## src/rtl/follower_amp_ctrl.sv

```systemverilog
// follower_amp_ctrl
//   Sequences the enable of an analog follower amplifier around each sample
//   request: enable, wait a programmable settle time, open a sample-valid
//   window to the downstream sampler, then optionally keep the amplifier warm
//   so that back-to-back requests skip the settle phase.
//
// Ports
//   clk        : single clock, rising edge
//   rst        : synchronous, active-high reset
//   cfg_settle : extra settle cycles after enable (captured at accept)
//   cfg_hold   : warm-hold cycles after a sample, 0 = no hold (captured at handshake)
//   req_valid  : client requests one sample
//   req_ready  : block can accept a request (IDLE or HOLD, not in abort/reset)
//   abort      : return to IDLE and drop the amplifier enable
//   smp_valid  : amplifier settled, sampling window open
//   smp_ready  : sampler has taken its sample
//   amp_ena    : registered enable to the follower macro
//   busy       : FSM is not in IDLE
//   sample_cnt : count of completed sample handshakes (wraps)
module follower_amp_ctrl #(
   parameter int SETTLE_W = 8,
   parameter int HOLD_W   = 8,
   parameter int CNT_W    = 16
) (
   input  logic                clk,
   input  logic                rst,
   input  logic [SETTLE_W-1:0] cfg_settle,
   input  logic [HOLD_W-1:0]   cfg_hold,
   input  logic                req_valid,
   output logic                req_ready,
   input  logic                abort,
   output logic                smp_valid,
   input  logic                smp_ready,
   output logic                amp_ena,
   output logic                busy,
   output logic [CNT_W-1:0]    sample_cnt
);

   // One down-counter serves both the settle and the hold phase.
   localparam int CW = (SETTLE_W > HOLD_W) ? SETTLE_W : HOLD_W;

   typedef enum logic [1:0] {
      IDLE,
      SETTLE,
      VALID,
      HOLD
   } state_t;

   state_t        state;
   logic [CW-1:0] cnt;
   logic          accept;
   logic          handshake;

   // abort and rst mask the handshake signals so nothing is accepted or
   // counted in those cycles.
   assign req_ready = ((state == IDLE) || (state == HOLD)) && !abort && !rst;
   assign smp_valid = (state == VALID) && !abort;
   assign busy      = (state != IDLE);
   assign accept    = req_valid && req_ready;
   assign handshake = smp_valid && smp_ready;

   // amp_ena is assigned alongside every state transition so it always
   // equals (next state != IDLE), giving a glitch-free registered enable.
   always_ff @(posedge clk) begin
      if (rst) begin
         state      <= IDLE;
         cnt        <= '0;
         sample_cnt <= '0;
         amp_ena    <= 1'b0;
      end else if (abort) begin
         state   <= IDLE;
         amp_ena <= 1'b0;
      end else begin
         case (state)
            IDLE: begin
               if (accept) begin
                  state   <= SETTLE;
                  cnt     <= CW'(cfg_settle);
                  amp_ena <= 1'b1;
               end else begin
                  amp_ena <= 1'b0;
               end
            end
            SETTLE: begin
               amp_ena <= 1'b1;
               if (cnt == '0) begin
                  state <= VALID;
               end else begin
                  cnt <= cnt - CW'(1);
               end
            end
            VALID: begin
               amp_ena <= 1'b1;
               if (handshake) begin
                  sample_cnt <= sample_cnt + CNT_W'(1);
                  if (cfg_hold == '0) begin
                     state   <= IDLE;
                     amp_ena <= 1'b0;
                  end else begin
                     state <= HOLD;
                     cnt   <= CW'(cfg_hold);
                  end
               end
            end
            HOLD: begin
               // A request on the expiry cycle wins over returning to IDLE.
               if (accept) begin
                  state   <= VALID;
                  amp_ena <= 1'b1;
               end else if (cnt == '0) begin
                  state   <= IDLE;
                  amp_ena <= 1'b0;
               end else begin
                  cnt     <= cnt - CW'(1);
                  amp_ena <= 1'b1;
               end
            end
            default: begin
               state   <= IDLE;
               amp_ena <= 1'b0;
            end
         endcase
      end
   end

endmodule
```

## config.mk

```make
export PLATFORM = asap7
export DESIGN_NAME = follower_amp_ctrl
export DESIGN_NICKNAME = d
export VERILOG_FILES = /design/src/rtl/follower_amp_ctrl.sv
export SDC_FILE = /design/constraint.sdc
export NUM_CORES = 1
export LEC_CHECK = 0
export BUFFER_PORTS_ARGS = -buffer_cell BUFx2_ASAP7_75t_R
export CORE_MARGIN = 1.5
export CORE_UTILIZATION = 55
export CORNER = BC
export DETAILED_ROUTE_END_ITERATION = 7
export PLACE_DENSITY = 0.81
export SYNTH_ARGS = -nofsm -noshare
export SYNTH_HDL_FRONTEND = slang
export SYNTH_SLANG_ARGS = --single-unit
```

## constraint.sdc

```tcl
# times in ps, capacitances in fF
create_clock -name clk -period 250 [get_ports clk]
set_clock_uncertainty 20 [all_clocks]
set_input_delay 37.5 -clock clk [delete_from_list [all_inputs] [get_ports clk]]
set_output_delay 37.5 -clock clk [all_outputs]
set_load 0.5 [all_outputs]
```

## asap7_excerpts/config.mk

```make
# Excerpt of asap7/config.mk
# A value set with ?= is a default, which the design's own settings replace.
export DONT_USE_CELLS          = *x1p*_ASAP7* *xp*_ASAP7*
export DONT_USE_CELLS          += SDF* ICG*
export PLACE_DENSITY ?= 0.60
export MIN_ROUTING_LAYER       ?= M2
export MIN_CLK_ROUTING_LAYER   ?= M4
export MAX_ROUTING_LAYER       ?= M7
```

## asap7_excerpts/tech.lef

```lef
# Excerpt of asap7/lef/asap7_tech_1x_201209.lef
LAYER M2
  TYPE ROUTING ;
  DIRECTION HORIZONTAL ;
  WIDTH 0.018 ;
  PITCH 0.045 0.036 ;
END M2
LAYER M3
  TYPE ROUTING ;
  DIRECTION VERTICAL ;
  PITCH 0.036 ;
  WIDTH 0.018 ;
END M3
LAYER M4
  TYPE ROUTING ;
  DIRECTION HORIZONTAL ;
  PITCH 0.048 ;
  WIDTH 0.024 ;
END M4
LAYER M5
  TYPE ROUTING ;
  DIRECTION VERTICAL ;
  PITCH 0.048 ;
  WIDTH 0.024 ;
END M5
LAYER M6
  TYPE ROUTING ;
  DIRECTION HORIZONTAL ;
  PITCH 0.064 ;
  WIDTH 0.032 ;
END M6
LAYER M7
  TYPE ROUTING ;
  DIRECTION VERTICAL ;
  PITCH 0.064 ;
  WIDTH 0.032 ;
  TYPE ROUTING ;
  DIRECTION VERTICAL ;
END M7
# Excerpt of asap7/lef/asap7sc7p5t_28_R_1x_220121a.lef
SITE asap7sc7p5t
  CLASS CORE ;
  SIZE 0.054 BY 0.270 ;
END asap7sc7p5t
```

## asap7_excerpts/setRC.tcl

```tcl
# Excerpt of asap7/setRC.tcl
# Resistance in kohm and capacitance in fF, per um of wire. Final timing uses extracted values instead.
set_layer_rc -layer M2 -resistance 4.62311E-02 -capacitance 1.84542E-01
set_layer_rc -layer M3 -resistance 3.63251E-02 -capacitance 1.53955E-01
set_layer_rc -layer M4 -resistance 2.03083E-02 -capacitance 1.89434E-01
set_layer_rc -layer M5 -resistance 1.93005E-02 -capacitance 1.71593E-01
set_layer_rc -layer M6 -resistance 1.18619E-02 -capacitance 1.76146E-01
set_layer_rc -layer M7 -resistance 1.25311E-02 -capacitance 1.47030E-01
set_wire_rc -signal -resistance 3.23151E-02 -capacitance 1.73323E-01
set_wire_rc -clock -resistance 5.13971E-02 -capacitance 1.44549E-01
```

## asap7_excerpts/cells.lib

```liberty
/* Parts of the Liberty data used for synthesis and timing (excerpt, values as in the source). It
   holds, for a selection of cell families, the type with the most instances after synthesis (run
   1). Some cells of the worst setup path after synthesis (run 1) are included. Some of that path's
   arcs have their delay table, in full. The other tables are samples, cut to their first index
   points. All files have the units and conditions of the first. Everything else is left out. */
/* asap7/lib/NLDM/asap7sc7p5t_AO_RVT_FF_nldm_211120.lib.gz */
library (asap7sc7p5t_AO_RVT_FF_nldm_211120) {
  delay_model : table_lookup;
  capacitive_load_unit (1,ff);
  leakage_power_unit : "1pW";
  time_unit : "1ps";
  voltage_unit : "1V";
  input_threshold_pct_fall : 50;
  input_threshold_pct_rise : 50;
  nom_temperature : 0;
  nom_voltage : 0.77;
  output_threshold_pct_fall : 50;
  output_threshold_pct_rise : 50;
  slew_lower_threshold_pct_fall : 10;
  slew_lower_threshold_pct_rise : 10;
  slew_upper_threshold_pct_fall : 90;
  slew_upper_threshold_pct_rise : 90;
  operating_conditions (PVT_0P77V_0C) {
    process : 1;
    temperature : 0;
    voltage : 0.77;
  }
  lu_table_template (delay_template_7x7_x1) {
    variable_1 : input_net_transition;
    variable_2 : total_output_net_capacitance;
  }
  cell (AOI211x1_ASAP7_75t_R) {
    area : 0.17496;
    pin (Y) {
      direction : output;
      function : "(!A1 * !B * !C) + (!A2 * !B * !C)";
      max_capacitance : 46.08;
      timing () {
        related_pin : "A2";
        timing_sense : negative_unate;
        timing_type : combinational;
        cell_rise (delay_template_7x7_x1) {
          index_1 ("5, 10, 20, 40, 80, 160, 320");
          index_2 ("0.72, 1.44, 2.88, 5.76, 11.52, 23.04, 46.08");
          values ( \
            "9.44511, 12.2701, 17.7861, 28.6861, 50.4146, 93.8245, 180.642", \
            "10.3902, 13.2441, 18.8018, 29.7402, 51.4834, 94.9089, 181.724", \
            "11.7207, 14.8588, 20.5633, 31.5111, 53.3311, 96.7907, 183.591", \
            "13.521, 17.0448, 23.4006, 34.9345, 56.7176, 100.23, 187", \
            "15.8484, 20.1585, 27.4563, 40.3349, 63.3713, 106.856, 193.761", \
            "18.3508, 23.9884, 33.197, 48.2242, 74.3334, 119.877, 207.376", \
            "20.6759, 28.0882, 40.0762, 59.1316, 89.8581, 141.57, 234.81" \
          );
        }
      }
    }
    pin (A1) {
      direction : input;
      capacitance : 0.91577;
      rise_capacitance : 0.9071;
      fall_capacitance : 0.91577;
    }
    pin (A2) {
      direction : input;
      capacitance : 0.997;
      rise_capacitance : 0.981187;
      fall_capacitance : 0.997;
    }
    pin (B) {
      direction : input;
      capacitance : 0.975073;
      rise_capacitance : 0.958762;
      fall_capacitance : 0.975073;
    }
    pin (C) {
      direction : input;
      capacitance : 1.05968;
      rise_capacitance : 1.05968;
      fall_capacitance : 1.05803;
    }
  }
}
/* asap7/lib/NLDM/asap7sc7p5t_INVBUF_RVT_FF_nldm_220122.lib.gz */
library (asap7sc7p5t_INVBUF_RVT_FF_nldm_211120) {
  cell (INVx1_ASAP7_75t_R) {
    area : 0.04374;
    leakage_power () {
      value : 32.6162;
    }
    pin (Y) {
      direction : output;
      function : "!A";
      max_capacitance : 46.08;
    }
    pin (A) {
      direction : input;
      capacitance : 0.683716;
      rise_capacitance : 0.683678;
      fall_capacitance : 0.683716;
    }
  }
}
/* asap7/lib/NLDM/asap7sc7p5t_OA_RVT_FF_nldm_211120.lib.gz */
library (asap7sc7p5t_OA_RVT_FF_nldm_211120) {
  lu_table_template (delay_template_7x7_x1) {
    variable_1 : input_net_transition;
    variable_2 : total_output_net_capacitance;
  }
  cell (OA211x2_ASAP7_75t_R) {
    area : 0.11664;
    pin (Y) {
      direction : output;
      function : "(A1 * B * C) + (A2 * B * C)";
      max_capacitance : 92.16;
      timing () {
        related_pin : "A2";
        timing_sense : positive_unate;
        timing_type : combinational;
        cell_fall (delay_template_7x7_x1) {
          index_1 ("5, 10, 20, 40, 80, 160, 320");
          index_2 ("1.44, 2.88, 5.76, 11.52, 23.04, 46.08, 92.16");
          values ( \
            "22.2619, 25.0591, 29.6048, 37.3094, 51.3001, 78.3218, 131.979", \
            "23.5575, 26.3436, 30.8953, 38.6125, 52.609, 79.6357, 133.335", \
            "26.6167, 29.4031, 33.9049, 41.622, 55.6125, 82.6471, 136.315", \
            "32.2548, 35.0184, 39.5436, 47.3294, 61.2242, 88.2751, 141.917", \
            "40.6716, 43.6046, 48.3554, 56.2732, 70.4795, 97.5142, 151.143", \
            "52.8442, 56.0481, 61.1071, 69.2472, 83.2346, 110.642, 164.012", \
            "70.808, 74.3536, 79.8881, 88.4913, 102.952, 129.892, 183.625" \
          );
        }
      }
    }
    pin (A1) {
      direction : input;
      capacitance : 0.541166;
      rise_capacitance : 0.536639;
      fall_capacitance : 0.541166;
    }
    pin (A2) {
      direction : input;
      capacitance : 0.570419;
      rise_capacitance : 0.570067;
      fall_capacitance : 0.570419;
    }
    pin (B) {
      direction : input;
      capacitance : 0.437017;
      rise_capacitance : 0.437017;
      fall_capacitance : 0.430291;
    }
    pin (C) {
      direction : input;
      capacitance : 0.447261;
      rise_capacitance : 0.447261;
      fall_capacitance : 0.439142;
    }
  }
}
/* asap7/lib/NLDM/asap7sc7p5t_SIMPLE_RVT_FF_nldm_211120.lib.gz */
library (asap7sc7p5t_SIMPLE_RVT_FF_nldm_250407) {
  lu_table_template (delay_template_7x7) {
    variable_1 : input_net_transition;
    variable_2 : total_output_net_capacitance;
  }
  cell (AND3x1_ASAP7_75t_R) {
    area : 0.08748;
    cell_leakage_power : 64.4823;
    leakage_power () {
      value : 64.4823;
    }
    pin (Y) {
      direction : output;
      function : "(A * B * C)";
      max_capacitance : 46.08;
    }
    pin (A) {
      direction : input;
      capacitance : 0.653322;
      rise_capacitance : 0.652422;
      fall_capacitance : 0.653322;
    }
    pin (B) {
      direction : input;
      capacitance : 0.612447;
      rise_capacitance : 0.612447;
      fall_capacitance : 0.601276;
    }
    pin (C) {
      direction : input;
      capacitance : 0.645417;
      rise_capacitance : 0.645417;
      fall_capacitance : 0.633478;
    }
  }
  cell (NOR2x2_ASAP7_75t_R) {
    area : 0.1458;
    pin (Y) {
      direction : output;
      function : "(!A * !B)";
      max_capacitance : 92.16;
      timing () {
        related_pin : "A";
        timing_sense : negative_unate;
        timing_type : combinational;
        cell_fall (delay_template_7x7) {
          index_1 ("5, 10, 20, 40, 80, 160, 320");
          index_2 ("1.44, 2.88, 5.76, 11.52, 23.04, 46.08, 92.16");
          values ( \
            "6.93264, 8.73211, 12.1946, 18.9811, 32.4361, 59.2911, 112.931", \
            "8.44666, 10.2645, 13.7471, 20.5541, 34.041, 60.8854, 114.546", \
            "10.7156, 13.02, 16.8879, 23.7455, 37.2477, 64.1424, 117.774", \
            "13.7775, 16.8085, 21.8272, 29.9906, 43.7167, 70.5953, 124.258", \
            "17.9366, 21.8517, 28.4557, 39.1611, 55.9979, 83.5882, 137.283", \
            "23.6692, 28.6913, 37.2894, 51.4539, 73.5418, 107.884, 163.325", \
            "31.7071, 38.2692, 49.5177, 67.7089, 96.9505, 142.348, 211.687" \
          );
        }
      }
    }
    pin (A) {
      direction : input;
      capacitance : 2.10831;
      rise_capacitance : 2.03878;
      fall_capacitance : 2.10831;
    }
    pin (B) {
      direction : input;
      capacitance : 2.22658;
      rise_capacitance : 2.22658;
      fall_capacitance : 2.22236;
    }
  }
  cell (OR4x1_ASAP7_75t_R) {
    area : 0.10206;
    cell_leakage_power : 68.2901;
    leakage_power () {
      value : 68.2901;
    }
    pin (Y) {
      direction : output;
      function : "(A) + (B) + (C) + (D)";
      max_capacitance : 46.08;
    }
    pin (A) {
      direction : input;
      capacitance : 0.65693;
      rise_capacitance : 0.65693;
      fall_capacitance : 0.65538;
    }
    pin (B) {
      direction : input;
      capacitance : 0.613645;
      rise_capacitance : 0.602144;
      fall_capacitance : 0.613645;
    }
    pin (C) {
      direction : input;
      capacitance : 0.612334;
      rise_capacitance : 0.599666;
      fall_capacitance : 0.612334;
    }
    pin (D) {
      direction : input;
      capacitance : 0.630443;
      rise_capacitance : 0.61667;
      fall_capacitance : 0.630443;
    }
  }
}
/* asap7/lib/NLDM/asap7sc7p5t_SEQ_RVT_FF_nldm_220123.lib */
library (asap7sc7p5t_SEQ_RVT_FF_nldm_220123) {
  power_lut_template (passive_power_template_7x1) {
    variable_1 : input_transition_time;
  }
  cell (DFFHQNx1_ASAP7_75t_R) {
    area : 0.2916;
    leakage_power () {
      value : 150.698;
    }
    pin (QN) {
      direction : output;
      function : "IQN";
      max_capacitance : 46.08;
    }
    pin (CLK) {
      direction : input;
      capacitance : 0.52201;
      rise_capacitance : 0.517449;
      fall_capacitance : 0.52201;
      internal_power () {
        when : "(!D * !QN)";
        fall_power (passive_power_template_7x1) {
          index_1 ("5, 10");
          values ( \
            "0.729938, 0.724046" \
          );
        }
      }
    }
    pin (D) {
      direction : input;
      capacitance : 0.62135;
      rise_capacitance : 0.62135;
      fall_capacitance : 0.619256;
    }
    ff (IQN,IQNN) {
      clocked_on : "CLK";
      next_state : "!D";
    }
  }
}
```

-- Use of the excerpt's cells after synthesis (run 1)
- cells by type (library cell ; count ; area (µm²)):
    INVx1 ; 33 ; 1.443
    DFFHQNx1 ; 27 ; 7.873
    AND3x1 ; 17 ; 1.487
    OR4x1 ; 15 ; 1.531
    OA211x2 ; 10 ; 1.166
    AOI211x1 ; 3 ; 0.525
    NOR2x2 ; 1 ; 0.146
    types not in the excerpt (17) ; 106 ; 10.891
    total ; 212 ; 25.063

-- Worst setup path after synthesis (run 1), arc by arc
OpenSTA, ideal clock, no wires.
- path kind: input to register
- arrival at the input port: 37.5 ps
- arc by arc (library cell ; arc ; transitions ; input slew (ps) ; output load (fF) ; arc delay (ps) ; arrival at the output (ps)):
    OR4x1 ; D->Y ; fall->fall ; 0.0 ; 0.56 ; 24.0 ; 61.5
    OR5x1 ; E->Y ; fall->fall ; 9.1 ; 2.88 ; 40.5 ; 102.1
    AOI211x1 ; A2->Y ; fall->rise ; 22.6 ; 6.76 ; 35.7 ; 137.8
    NOR2x2 ; A->Y ; rise->fall ; 64.3 ; 7.46 ; 28.7 ; 166.5
    OA211x2 ; A2->Y ; fall->fall ; 34.4 ; 0.62 ; 29.1 ; 195.6
- arrival: 195.6 ps
- required time: 219.9 ps
- slack: 24.3 ps

==> results of run 1 <==
[layout make-up]
cell class / count / area (um2) / share of cell area [%]
multi-input combinational: 142 / 15.0 / 49.8
sequential: 27 / 7.87 / 26.2
inverter: 33 / 1.44 / 4.79
clock buffer: 4 / 0.292 / 0.969
tap: 48 / 1.40 / 4.65
timing repair buffer: 53 / 4.11 / 13.7
[routing by layer]
metal	GRT usage, %	vias up
M6	0	0
M1	-	834
M5	2.00	0
M7	0	-
M4	2.26	14
M2	13.3	1001
M3	12.5	113
[critical path, stage by stage (launching register included)]
cell	delay, ps
DFFHQNx1	57
OR5x1	48
OR5x1	35
BUFx3	23
XNOR2x2	24
AND2x2	14
[per-stage QoR]
step / hold WS, ps / cell area [um2] / power, mW / setup WS (ps)
CTS: 3.73 / 30.1 / 0.323 / 21.1
global placement: 26.4 / 29.8 / 0.257 / 11.9
detailed placement: 27.6 / 29.8 / 0.258 / 10.6
finish: 5.05 / 30.1 / 0.322 / 18.5
global route: 3.58 / 30.1 / 0.330 / 11.6
floorplan: 25.3 / 25.1 / 0.237 / 24.3
[registers in the layout (all words and copies together) (netlist names)]
| signal | cells |
|---|---|
| sample_cnt | 16 |
| cnt | 8 |
| state | 2 |
| amp_ena | 1 |
[kinds of logic (layout without fill, tap and decap cells)]
logic type             Yosys count  in the layout  share of synthesized area [%]
buffers and inverters           43             90                           8.78
flip-flops                      27             27                           31.4
XOR/XNOR                        10             10                           6.40
AND/OR/NAND/NOR                 85             85                           32.4
AO/OA/AOI/OAI                   47             47                           21.0
[worst paths after layout]
| check | start | end | slack [ps] | depth (start not counted) |
|---|---|---|---|---|
| hold reg to reg | cnt[7] | cnt[7] | 29 | 2 |
| hold / removal | rst | cnt[2] | 5 | 3 |
| setup reg to reg | state[1] | sample_cnt[9] | 19 | 5 |
| setup / recovery | state[1] | sample_cnt[9] | 19 | 5 |
[cell usage after synthesis]
cell type | instances | area [um2]
AND2x2 | 11 | 0.962
AND3x1 | 17 | 1.49
AND4x1 | 6 | 0.612
AND5x1 | 1 | 0.117
AO21x1 | 8 | 0.700
AO32x1 | 1 | 0.117
AOI211x1 | 3 | 0.525
AOI21x1 | 5 | 0.583
BUFx2 | 8 | 0.583
BUFx3 | 2 | 0.175
DFFHQNx1 | 27 | 7.87
INVx1 | 33 | 1.44
NAND2x1 | 6 | 0.525
NOR2x1 | 3 | 0.262
NOR2x2 | 1 | 0.146
NOR3x1 | 2 | 0.321
OA211x2 | 10 | 1.17
OA21x2 | 11 | 1.12
OAI21x1 | 9 | 1.05
OR2x2 | 11 | 0.962
OR3x1 | 7 | 0.612
OR4x1 | 15 | 1.53
OR5x1 | 5 | 0.583
XNOR2x2 | 10 | 1.60
[power breakdown]
group | total, mW | leakage (nW) | internal, mW | switching, mW
clock network | 0.0706 | 0.174 | 0.0216 | 0.0490
registers | 0.171 | 4.44 | 0.167 | 0.00321
logic | 0.0809 | 15.2 | 0.0443 | 0.0365
==> reports/metrics.yaml, run 1 <==
outcome:
  status: "finished clean"
global_route:
  first_global_vias: 1869
  grt.total_usage_pct: 6.23
  grt_overflow: 0
  grt_max_degree: 20
  grt_pass1_wl_um: 813
drt:
  wl_per_cell_um: 1.56
  wl_um: 479
  initialDrtViolationCount: 38
  ant_nets: 0
  drc: 0
  drt_pre_antenna_iters: 4
  wl_m2_um: 197
  dr_wl_m3_um: 222
  via_per_inst: 6.39
  routed.top_layer: "M5"
  vias: 1962
  route.m4.wl_um: 46
timing:
  tightest_slew_ps: 56.4
  fmax_ghz: 4.32
  relSlewSlack_pct: 82.4
  period_share_pct: 92.6
  finalSetupViolCount: 0
  hold_viol_final: 0
  finalMaxSlewViolations: 0
  period_needed_ps: 231
  final.setup.tns_ps: 0
  rsz0062_at_grt: "no"
place:
  gp_congestion: 0.531
  dp_hpwl_um: 382
  port_buffers: 40
  placed_cells: 303
synth:
  syn_area_um2: 25.1
  synth_nets: 233
  yosys_warnings: 1
  ys_ff_latch: 27
  syn_inst: 212
  synth_cell_types: 24
  ys_seq_area_share_pct: 31.4
  syn_area_per_cell_um2: 0.118
hold_path:
  hp-class: "input port to flop"
die:
  fp.dieW_um: 9.75
  fp.dieH_um: 9.75
  io_pins: 41
  coreArea_um2: 43.4
  design.die.area_um2: 95.1
  rows: 24
  initial_utilization_pct: 57.8
pwr:
  ir_drop_mv: 2.08
  power_leakage_nw: 19.8
  p_per_area_mw_per_mm2: 10700
clocking:
  postCtsSetupBuffers: 0
  holdBufCountCts: 0
  cts_made_buffers: 3
  cts_resized: 0
  h-tree-depth: 1
  cts_root_buf: "BUFx2"
  cts_buffer_depth: 2
  clk_latency_ps: 38
  clk_pin_slew_ps: 33
  cts_tree: "built"
  cts.sinks: 27
layout:
  final_cell_mix: "BUFx2, INVx1, DFFHQNx1"
  final_layout_size_suffix_gt1_share_pct: 42.9
  fillCellCount: 233
  final_util_pct: 69.4
  layout_commonest_cell: "BUFx2"
  synthToLayoutAreaGrowth_pct: 20.1
  nNetsFinal: 281
  stdcell_count: 307
  antenna_cells: 0
worst_setup_path:
  path_class: "flop to flop"
  required_ps: 260
  worst_setup_path_start_kind: "flop"
  cp.arrival_ps: 241
  worstPathMaxFanout: 12
  cp-end-kind: "flop"
flow_run:
  maxCapViolCount: 0
Power figures use the tool's default switching activity.
==> run 2, diff against run 1 <==
--- a/config.mk
+++ b/config.mk
@@ -11,6 +11,7 @@
 export CORNER = BC
 export DETAILED_ROUTE_END_ITERATION = 7
 export PLACE_DENSITY = 0.81
+export RECOVER_POWER = 50
 export SYNTH_ARGS = -nofsm -noshare
 export SYNTH_HDL_FRONTEND = slang
 export SYNTH_SLANG_ARGS = --single-unit
==> run 2 against run 1 <==
Effect of this change:
- hold slack worse by 0.39 ps
- via count down 0.41%
- count of clock-buffer cells in the layout unchanged
- utilization about the same
- final area about the same
- die area unchanged
- register-to-register slack about the same
- critical path type unchanged
- critical endpoint unchanged
==> reports/metrics.yaml, run 2 (same netlist as run 1, synthesis figures left out) <==
timing:
  fmax_ghz: 4.32  # about the same
  hold_viol_final: 0  # unchanged
  period_needed_ps: 231  # about the same
  finalSetupViolCount: 0  # unchanged
  fin_ws_ps: 18.5  # about the same
  period_share_pct: 92.6  # about the same
  final.setup.tns_ps: 0  # unchanged
  relSlewSlack_pct: 82.4  # about the same
  rsz0062_at_grt: "no"  # unchanged
  finalMaxSlewViolations: 0  # unchanged
  tightest_slew_ps: 56.4  # about the same
  hold_ws_ps: 4.66  # was 5.05 ps
die:
  fp.dieW_um: 9.75  # unchanged
  coreArea_um2: 43.4  # unchanged
  fp.dieH_um: 9.75  # unchanged
  design.die.area_um2: 95.1  # unchanged
  initial_utilization_pct: 57.8  # unchanged
  io_pins: 41  # unchanged
  rows: 24  # unchanged
worst_setup_path:
  rr_startpoint: "state[1]"  # unchanged
  cp-end-kind: "flop"  # unchanged
  ff2ff_path_depth: 5  # unchanged
  path_class: "flop to flop"  # unchanged
  worst_setup_path_start_kind: "flop"  # unchanged
  path_delay_family: "simple AND/OR/NAND/NOR gates"  # unchanged
  cp.arrival_ps: 241  # about the same
  path_buf_inv: 1  # unchanged
  r2r-end: "sample_cnt[9]"  # unchanged
  slowest_delay_ps: 57  # about the same
  required_ps: 260  # about the same
  worstPathMaxFanout: 12  # unchanged
  crit_path_top_delay_cell: "DFFHQNx1"  # unchanged
  crit_path_frequent_cell: "OR5x1"  # unchanged
  path_cells: "OR5x1, OR5x1, BUFx3, XNOR2x2, AND2x2"  # unchanged
  reg2reg_slack_ps: 19  # about the same
clocking:
  cts.sinks: 27  # unchanged
  holdBufCountCts: 0  # unchanged
  h-tree-depth: 1  # unchanged
  cts_tree: "built"  # unchanged
  cts_made_buffers: 3  # unchanged
  clk_latency_ps: 38  # about the same
  cts_root_buf: "BUFx2"  # unchanged
  clk_pin_slew_ps: 33  # about the same
  cts_resized: 0  # unchanged
  cts_buffer_depth: 2  # unchanged
  postCtsSetupBuffers: 0  # unchanged
drt:
  wl_per_cell_um: 1.56  # unchanged
  dr_wl_m3_um: 222  # unchanged
  drc: 0  # unchanged
  vias: 1954  # was 1962
  drt_pre_antenna_iters: 4  # unchanged
  wl_m2_um: 197  # unchanged
  route.m4.wl_um: 45  # was 46 um
  via_per_inst: 6.36  # was 6.39
  ant_nets: 0  # unchanged
  initialDrtViolationCount: 38  # unchanged
  wl_um: 479  # unchanged
layout:
  stdcell_count: 307  # unchanged
  final_cell_mix: "BUFx2, INVx1, DFFHQNx1"  # unchanged
  largest_register_ffs: 16  # unchanged
  layout_commonest_cell: "BUFx2"  # unchanged
  antenna_cells: 0  # unchanged
  nNetsFinal: 281  # unchanged
  largest-register: "sample_cnt"  # unchanged
  multiInputGateArea_um2: 15.0  # unchanged
  synthToLayoutAreaGrowth_pct: 20.1  # about the same
  stdcell_area_um2: 30.1  # about the same
  reg.largest.list: "sample_cnt x16, cnt x8, state x2"  # unchanged
  regArea_um2: 7.87  # unchanged
  final_layout_size_suffix_gt1_share_pct: 42.9  # unchanged
  fillCellCount: 233  # unchanged
  final_util_pct: 69.4  # about the same
pwr:
  clockPowerShare_pct: 22.0  # was 21.9%
  power_leakage_nw: 19.7  # was 19.8 nW
  p_switching_uw: 88.7  # about the same
  p_seq_share_pct: 53.1  # was 53.0%
  switching_share_pct: 27.6  # about the same
  p_per_area_mw_per_mm2: 10700  # about the same
  power_uw: 321  # was 322 uW
  ir_drop_mv: 2.08  # about the same
  comb_power_share_pct: 25.0  # was 25.1%
  p_int_uw: 233  # about the same
global_route:
  grt_overflow: 0  # unchanged
  grt.total_usage_pct: 6.23  # unchanged
  grt_pass1_wl_um: 813  # unchanged
  grt_max_degree: 20  # unchanged
  first_global_vias: 1869  # unchanged
place:
  pre_cts_ws_ps: 10.6  # unchanged
  gp_congestion: 0.531  # unchanged
  placed_cells: 303  # unchanged
  dp_hpwl_um: 382  # unchanged
  port_buffers: 40  # unchanged
  place_area_um2: 29.8  # unchanged
hold_path:
  hp-class: "input port to flop"  # unchanged
  hp-start: "rst"  # unchanged
  min_to: "cnt[2]"  # unchanged
  holdPathStages: 3  # unchanged
outcome:
  status: "finished clean"  # unchanged
flow_run:
  maxCapViolCount: 0  # unchanged
[run 2: changes by cell type in the layout (fill, tap and decap cells not counted)]
| cell | change |
|---|---|
| BUFx3 | -1 |
| BUFx2 | +1 |
[run 2: worst max-delay path by stage]
stage	from	to	slack, ps	cells past startpoint
after floorplan	cfg_hold[4]	cnt[1]	24	5
after global placement	smp_ready	sample_cnt[9]	12	7
after detailed placement	smp_ready	sample_cnt[9]	11	7
after CTS	state[1]	smp_valid	21	3
after global routing	state[1]	sample_cnt[9]	12	5
final	state[1]	sample_cnt[9]	19	5
[run 2: per-layer routing]
metal,vias to the layer above,share of wire [%],track usage (%)
M7,-,0,0
M6,0,0,0
M2,993,41,13.3
M3,113,46,12.5
M1,834,-,-
M5,0,2.7,2.00
M4,14,9.4,2.26
[run 2: power groups by stage]
stage                     registers, mW  clock network, mW  logic, mW
after floorplan                   0.178                  0     0.0594
after global placement            0.177                  0     0.0803
after detailed placement          0.177                  0     0.0806
after CTS                         0.171             0.0712     0.0809
after global routing              0.171             0.0752     0.0836
final                             0.171             0.0706     0.0803
[run 2: worst register-to-register path, delay by kind of cell (launching register included)]
family                 cells  stage delay [ps]
buffers and inverters      1               23
XOR/XNOR                   1               25
AND/OR/NAND/NOR            3               98
flip-flops                 1               57
[run 2: area by class of cell]
cell class	instances	area share, %
well taps	48	4.65
clock buffers	4	0.969
inverters	33	4.80
flip-flops and latches	27	26.2
multi-input cells	142	49.8
repair buffers	53	13.6
==> run 3, diff against run 2 <==
--- a/config.mk
+++ b/config.mk
@@ -5,12 +5,13 @@
 export SDC_FILE = /design/constraint.sdc
 export NUM_CORES = 1
 export LEC_CHECK = 0
+export ABC_AREA = 1
 export BUFFER_PORTS_ARGS = -buffer_cell BUFx2_ASAP7_75t_R
 export CORE_MARGIN = 1.5
-export CORE_UTILIZATION = 55
+export CORE_UTILIZATION = 57
 export CORNER = BC
 export DETAILED_ROUTE_END_ITERATION = 7
-export PLACE_DENSITY = 0.81
+export PLACE_DENSITY = 0.82
 export RECOVER_POWER = 50
 export SYNTH_ARGS = -nofsm -noshare
 export SYNTH_HDL_FRONTEND = slang
==> run 3 against run 2 <==
Effect of this change:
- global-route usage increased by 0.25 points
- synthesized cell count increased by 14%
- first-iteration DRC count increased by 21%
- die area increased by 8.2%
- non-clock buffer count decreased by 5
- critical endpoint is now sample_cnt[11]
- highest routed layer unchanged
- final area increased by 11%
- clock power increased by 35%
- area after synthesis increased by 16%
- utilization decreased by 2.4 points
- critical path depth increased by 3
- count of clock-buffer cells in the layout unchanged
==> reports/metrics.yaml, run 3 <==
outcome:
  status: "finished clean"  # unchanged
clocking:
  cts_resized: 0  # unchanged
  clk_latency_ps: 39  # was 38 ps
  cts_tree: "built"  # unchanged
  cts.sinks: 27  # unchanged
  h-tree-depth: 1  # unchanged
  cts_root_buf: "BUFx2"  # unchanged
  cts_made_buffers: 3  # unchanged
  postCtsSetupBuffers: 0  # unchanged
  holdBufCountCts: 0  # unchanged
  cts_buffer_depth: 2  # unchanged
  clk_pin_slew_ps: 34  # was 33 ps
worst_setup_path:
  crit_path_top_delay_cell: "DFFHQNx1"  # unchanged
  ff2ff_path_depth: 8  # was 5
  worst_setup_path_start_kind: "flop"  # unchanged
  path_class: "flop to flop"  # unchanged
  path_cells: "INVx1, NOR2x1, AND3x1, AND3x1, NAND2x2, INVx1, NAND2x1, AOI21x1"  # was OR5x1, OR5x1, BUFx3, XNOR2x2, AND2x2
  cp-end-kind: "flop"  # unchanged
  slowest_delay_ps: 44  # was 57 ps
  required_ps: 260  # about the same
  cp.arrival_ps: 249  # was 241 ps
  worstPathMaxFanout: 11  # was 12
synth:
  yosys-top-cells-count: "NOR2x1, INVx1, NAND2x1"  # was INVx1, DFFHQNx1, AND3x1
  syn_inst: 241  # was 212
  synthFlopType: "DFFHQNx1"  # unchanged
  synth_top_cell_area_share_pct: 27.1  # was 31.4%
  synth_fa_ha_area_share_pct: 0  # unchanged
  yosys_warnings: 1  # unchanged
  ys_seq_area_share_pct: 27.1  # was 31.4%
  synth_area_leaders: "DFFHQNx1, NOR2x1, NAND2x1"  # was DFFHQNx1, XNOR2x2, OR4x1
  synth_comb_area_leader: "simple AND/OR/NAND/NOR gates"  # unchanged
  synth_simple_gate_area_share_pct: 38.6  # was 32.4%
  synthXorXnorAreaFrac_pct: 2.21  # was 6.40%
  synth_compound_area_share_pct: 23.2  # was 21.0%
  syn_area_um2: 29.1  # was 25.1 um2
  post-synth-top-count-cell: "NOR2x1"  # was INVx1
  syn_area_per_cell_um2: 0.121  # was 0.118 um2
  synth_cell_types: 35  # was 24
  ys_ff_latch: 27  # unchanged
  synth-async-reset-ratio_pct: 0  # unchanged
  synth_nets: 262  # was 233
  synth_area_leader_cell: "DFFHQNx1"  # unchanged
layout:
  antenna_cells: 0  # unchanged
  stdcell_area_um2: 33.5  # was 30.1 um2
  final_cell_mix: "BUFx2, INVx1, NOR2x1"  # was BUFx2, INVx1, DFFHQNx1
  final_util_pct: 66.9  # was 69.4%
  synthToLayoutAreaGrowth_pct: 15.1  # was 20.1%
  layout_commonest_cell: "BUFx2"  # unchanged
  largest-register: "sample_cnt"  # unchanged
  largest_register_ffs: 16  # unchanged
  reg.largest.list: "sample_cnt x16, cnt x8, state x2"  # unchanged
  nNetsFinal: 308  # was 281
  final_layout_size_suffix_gt1_share_pct: 32.2  # was 42.9%
global_route:
  first_global_vias: 1962  # was 1869
  grt_overflow: 0  # unchanged
  busiest_layer: "M2"  # unchanged
  grt.total_usage_pct: 6.49  # was 6.23%
  grt_max_degree: 16  # was 20
  m4_usage_pct: 2.82  # was 2.26%
  gr-usage-m3_pct: 12.4  # was 12.5%
  grtUsagem2_pct: 14.3  # was 13.3%
  grt_pass1_wl_um: 861  # was 813 um
drt:
  ant_nets: 0  # unchanged
  wl_per_cell_um: 1.52  # was 1.56 um
  drt_pre_antenna_iters: 2  # was 4
  route.m4.wl_um: 54  # was 45 um
  wl_m2_um: 203  # was 197 um
  wl_um: 513  # was 479 um
  vias: 2041  # was 1954
  via_per_inst: 6.04  # was 6.36
  drc: 0  # unchanged
  dr_wl_m3_um: 234  # was 222 um
  initialDrtViolationCount: 46  # was 38
hold_path:
  hp-class: "input port to flop"  # unchanged
  holdPathStages: 4  # was 3
die:
  io_pins: 41  # unchanged
  coreArea_um2: 50.0  # was 43.4 um2
  design.die.area_um2: 103  # was 95.1 um2
  fp.dieH_um: 10.1  # was 9.75 um
  rows: 26  # was 24
  fp.dieW_um: 10.1  # was 9.75 um
  initial_utilization_pct: 58.1  # was 57.8%
flow_run:
  maxCapViolCount: 0  # unchanged
timing:
  period_needed_ps: 239  # was 231 ps
  relSlewSlack_pct: 78.9  # was 82.4%
  final.setup.tns_ps: 0  # unchanged
  finalSetupViolCount: 0  # unchanged
  tightest_slew_ps: 67.6  # was 56.4 ps
  rsz0062_at_grt: "no"  # unchanged
  hold_viol_final: 0  # unchanged
  fmax_ghz: 4.18  # was 4.32 GHz
  finalMaxSlewViolations: 0  # unchanged
  period_share_pct: 95.6  # was 92.6%
pwr:
  power_leakage_nw: 20.1  # was 19.7 nW
  comb_power_share_pct: 21.9  # was 25.0%
  switching_share_pct: 27.9  # was 27.6%
  p_int_uw: 243  # was 233 uW
  p_per_area_mw_per_mm2: 10100  # was 10700 mW/mm2
  p_seq_share_pct: 49.8  # was 53.1%
  ir_drop_mv: 2.97  # was 2.08 mV
  p_switching_uw: 94.0  # was 88.7 uW
  clockPowerShare_pct: 28.2  # was 22.0%
place:
  place_area_um2: 33.3  # was 29.8 um2
  port_buffers: 40  # unchanged
  dp_hpwl_um: 432  # was 382 um
  gp_congestion: 0.540  # was 0.531
## run 3: worst max-delay path, delay by kind of cell, from the launching register on
family          cells  cell delay, ps
simple gates        5             109
buf+inv             2              45
flops               1              44
compound gates      1               9
## run 3: final timing paths
kind / from / to / slack [ps]
setup / recovery: state[0] / sample_cnt[11] / 11
hold / removal: rst / state[1] / 3
setup reg to reg: state[0] / sample_cnt[11] / 11
hold reg to reg: sample_cnt[11] / sample_cnt[11] / 21
## run 3: layout make-up
cell class	instances	area, um2
tap	52	1.52
fill	294	16.5
inverter	35	1.53
clock buffer	4	0.452
sequential	27	7.87
multi-input combinational	172	18.5
timing repair buffer	48	3.62
## run 3: per-stage QoR
step | std cells | setup WS (ps) | hold slack (ps) | power (mW)
floorplan | 241 | 41.9 | 18.0 | 0.234
global placement | 334 | 28.7 | 20.3 | 0.248
detailed placement | 334 | 26.1 | 20.7 | 0.249
CTS | 338 | 7.12 | 1.95 | 0.338
global route | 338 | 2.22 | 3.37 | 0.346
finish | 338 | 11.0 | 2.87 | 0.337
## run 3: kinds of logic (layout without fill, tap and decap cells)
kind of cell	count (synthesis)	after routing
AOI/OAI and AO/OA	58	58
xor gates and xnor gates	4	4
buffers and inverters	42	87
DFF	27	27
and+or+nand+nor	110	110
## run 3: power by group through the flow
stage	clock network, mW	registers, mW	logic (mW)
global placement	0	0.175	0.0738
floorplan	0	0.175	0.0589
CTS	0.0957	0.168	0.0743
detailed placement	0	0.175	0.0741
finish	0.0953	0.168	0.0740
global route	0.100	0.168	0.0770
## run 3: layer usage
layer | vias to the layer above | part of all wire (%)
M1 | 862 | -
M2 | 1067 | 40
M3 | 94 | 46
M4 | 18 | 11
M5 | 0 | 4.1
M6 | 0 | 0
M7 | - | 0
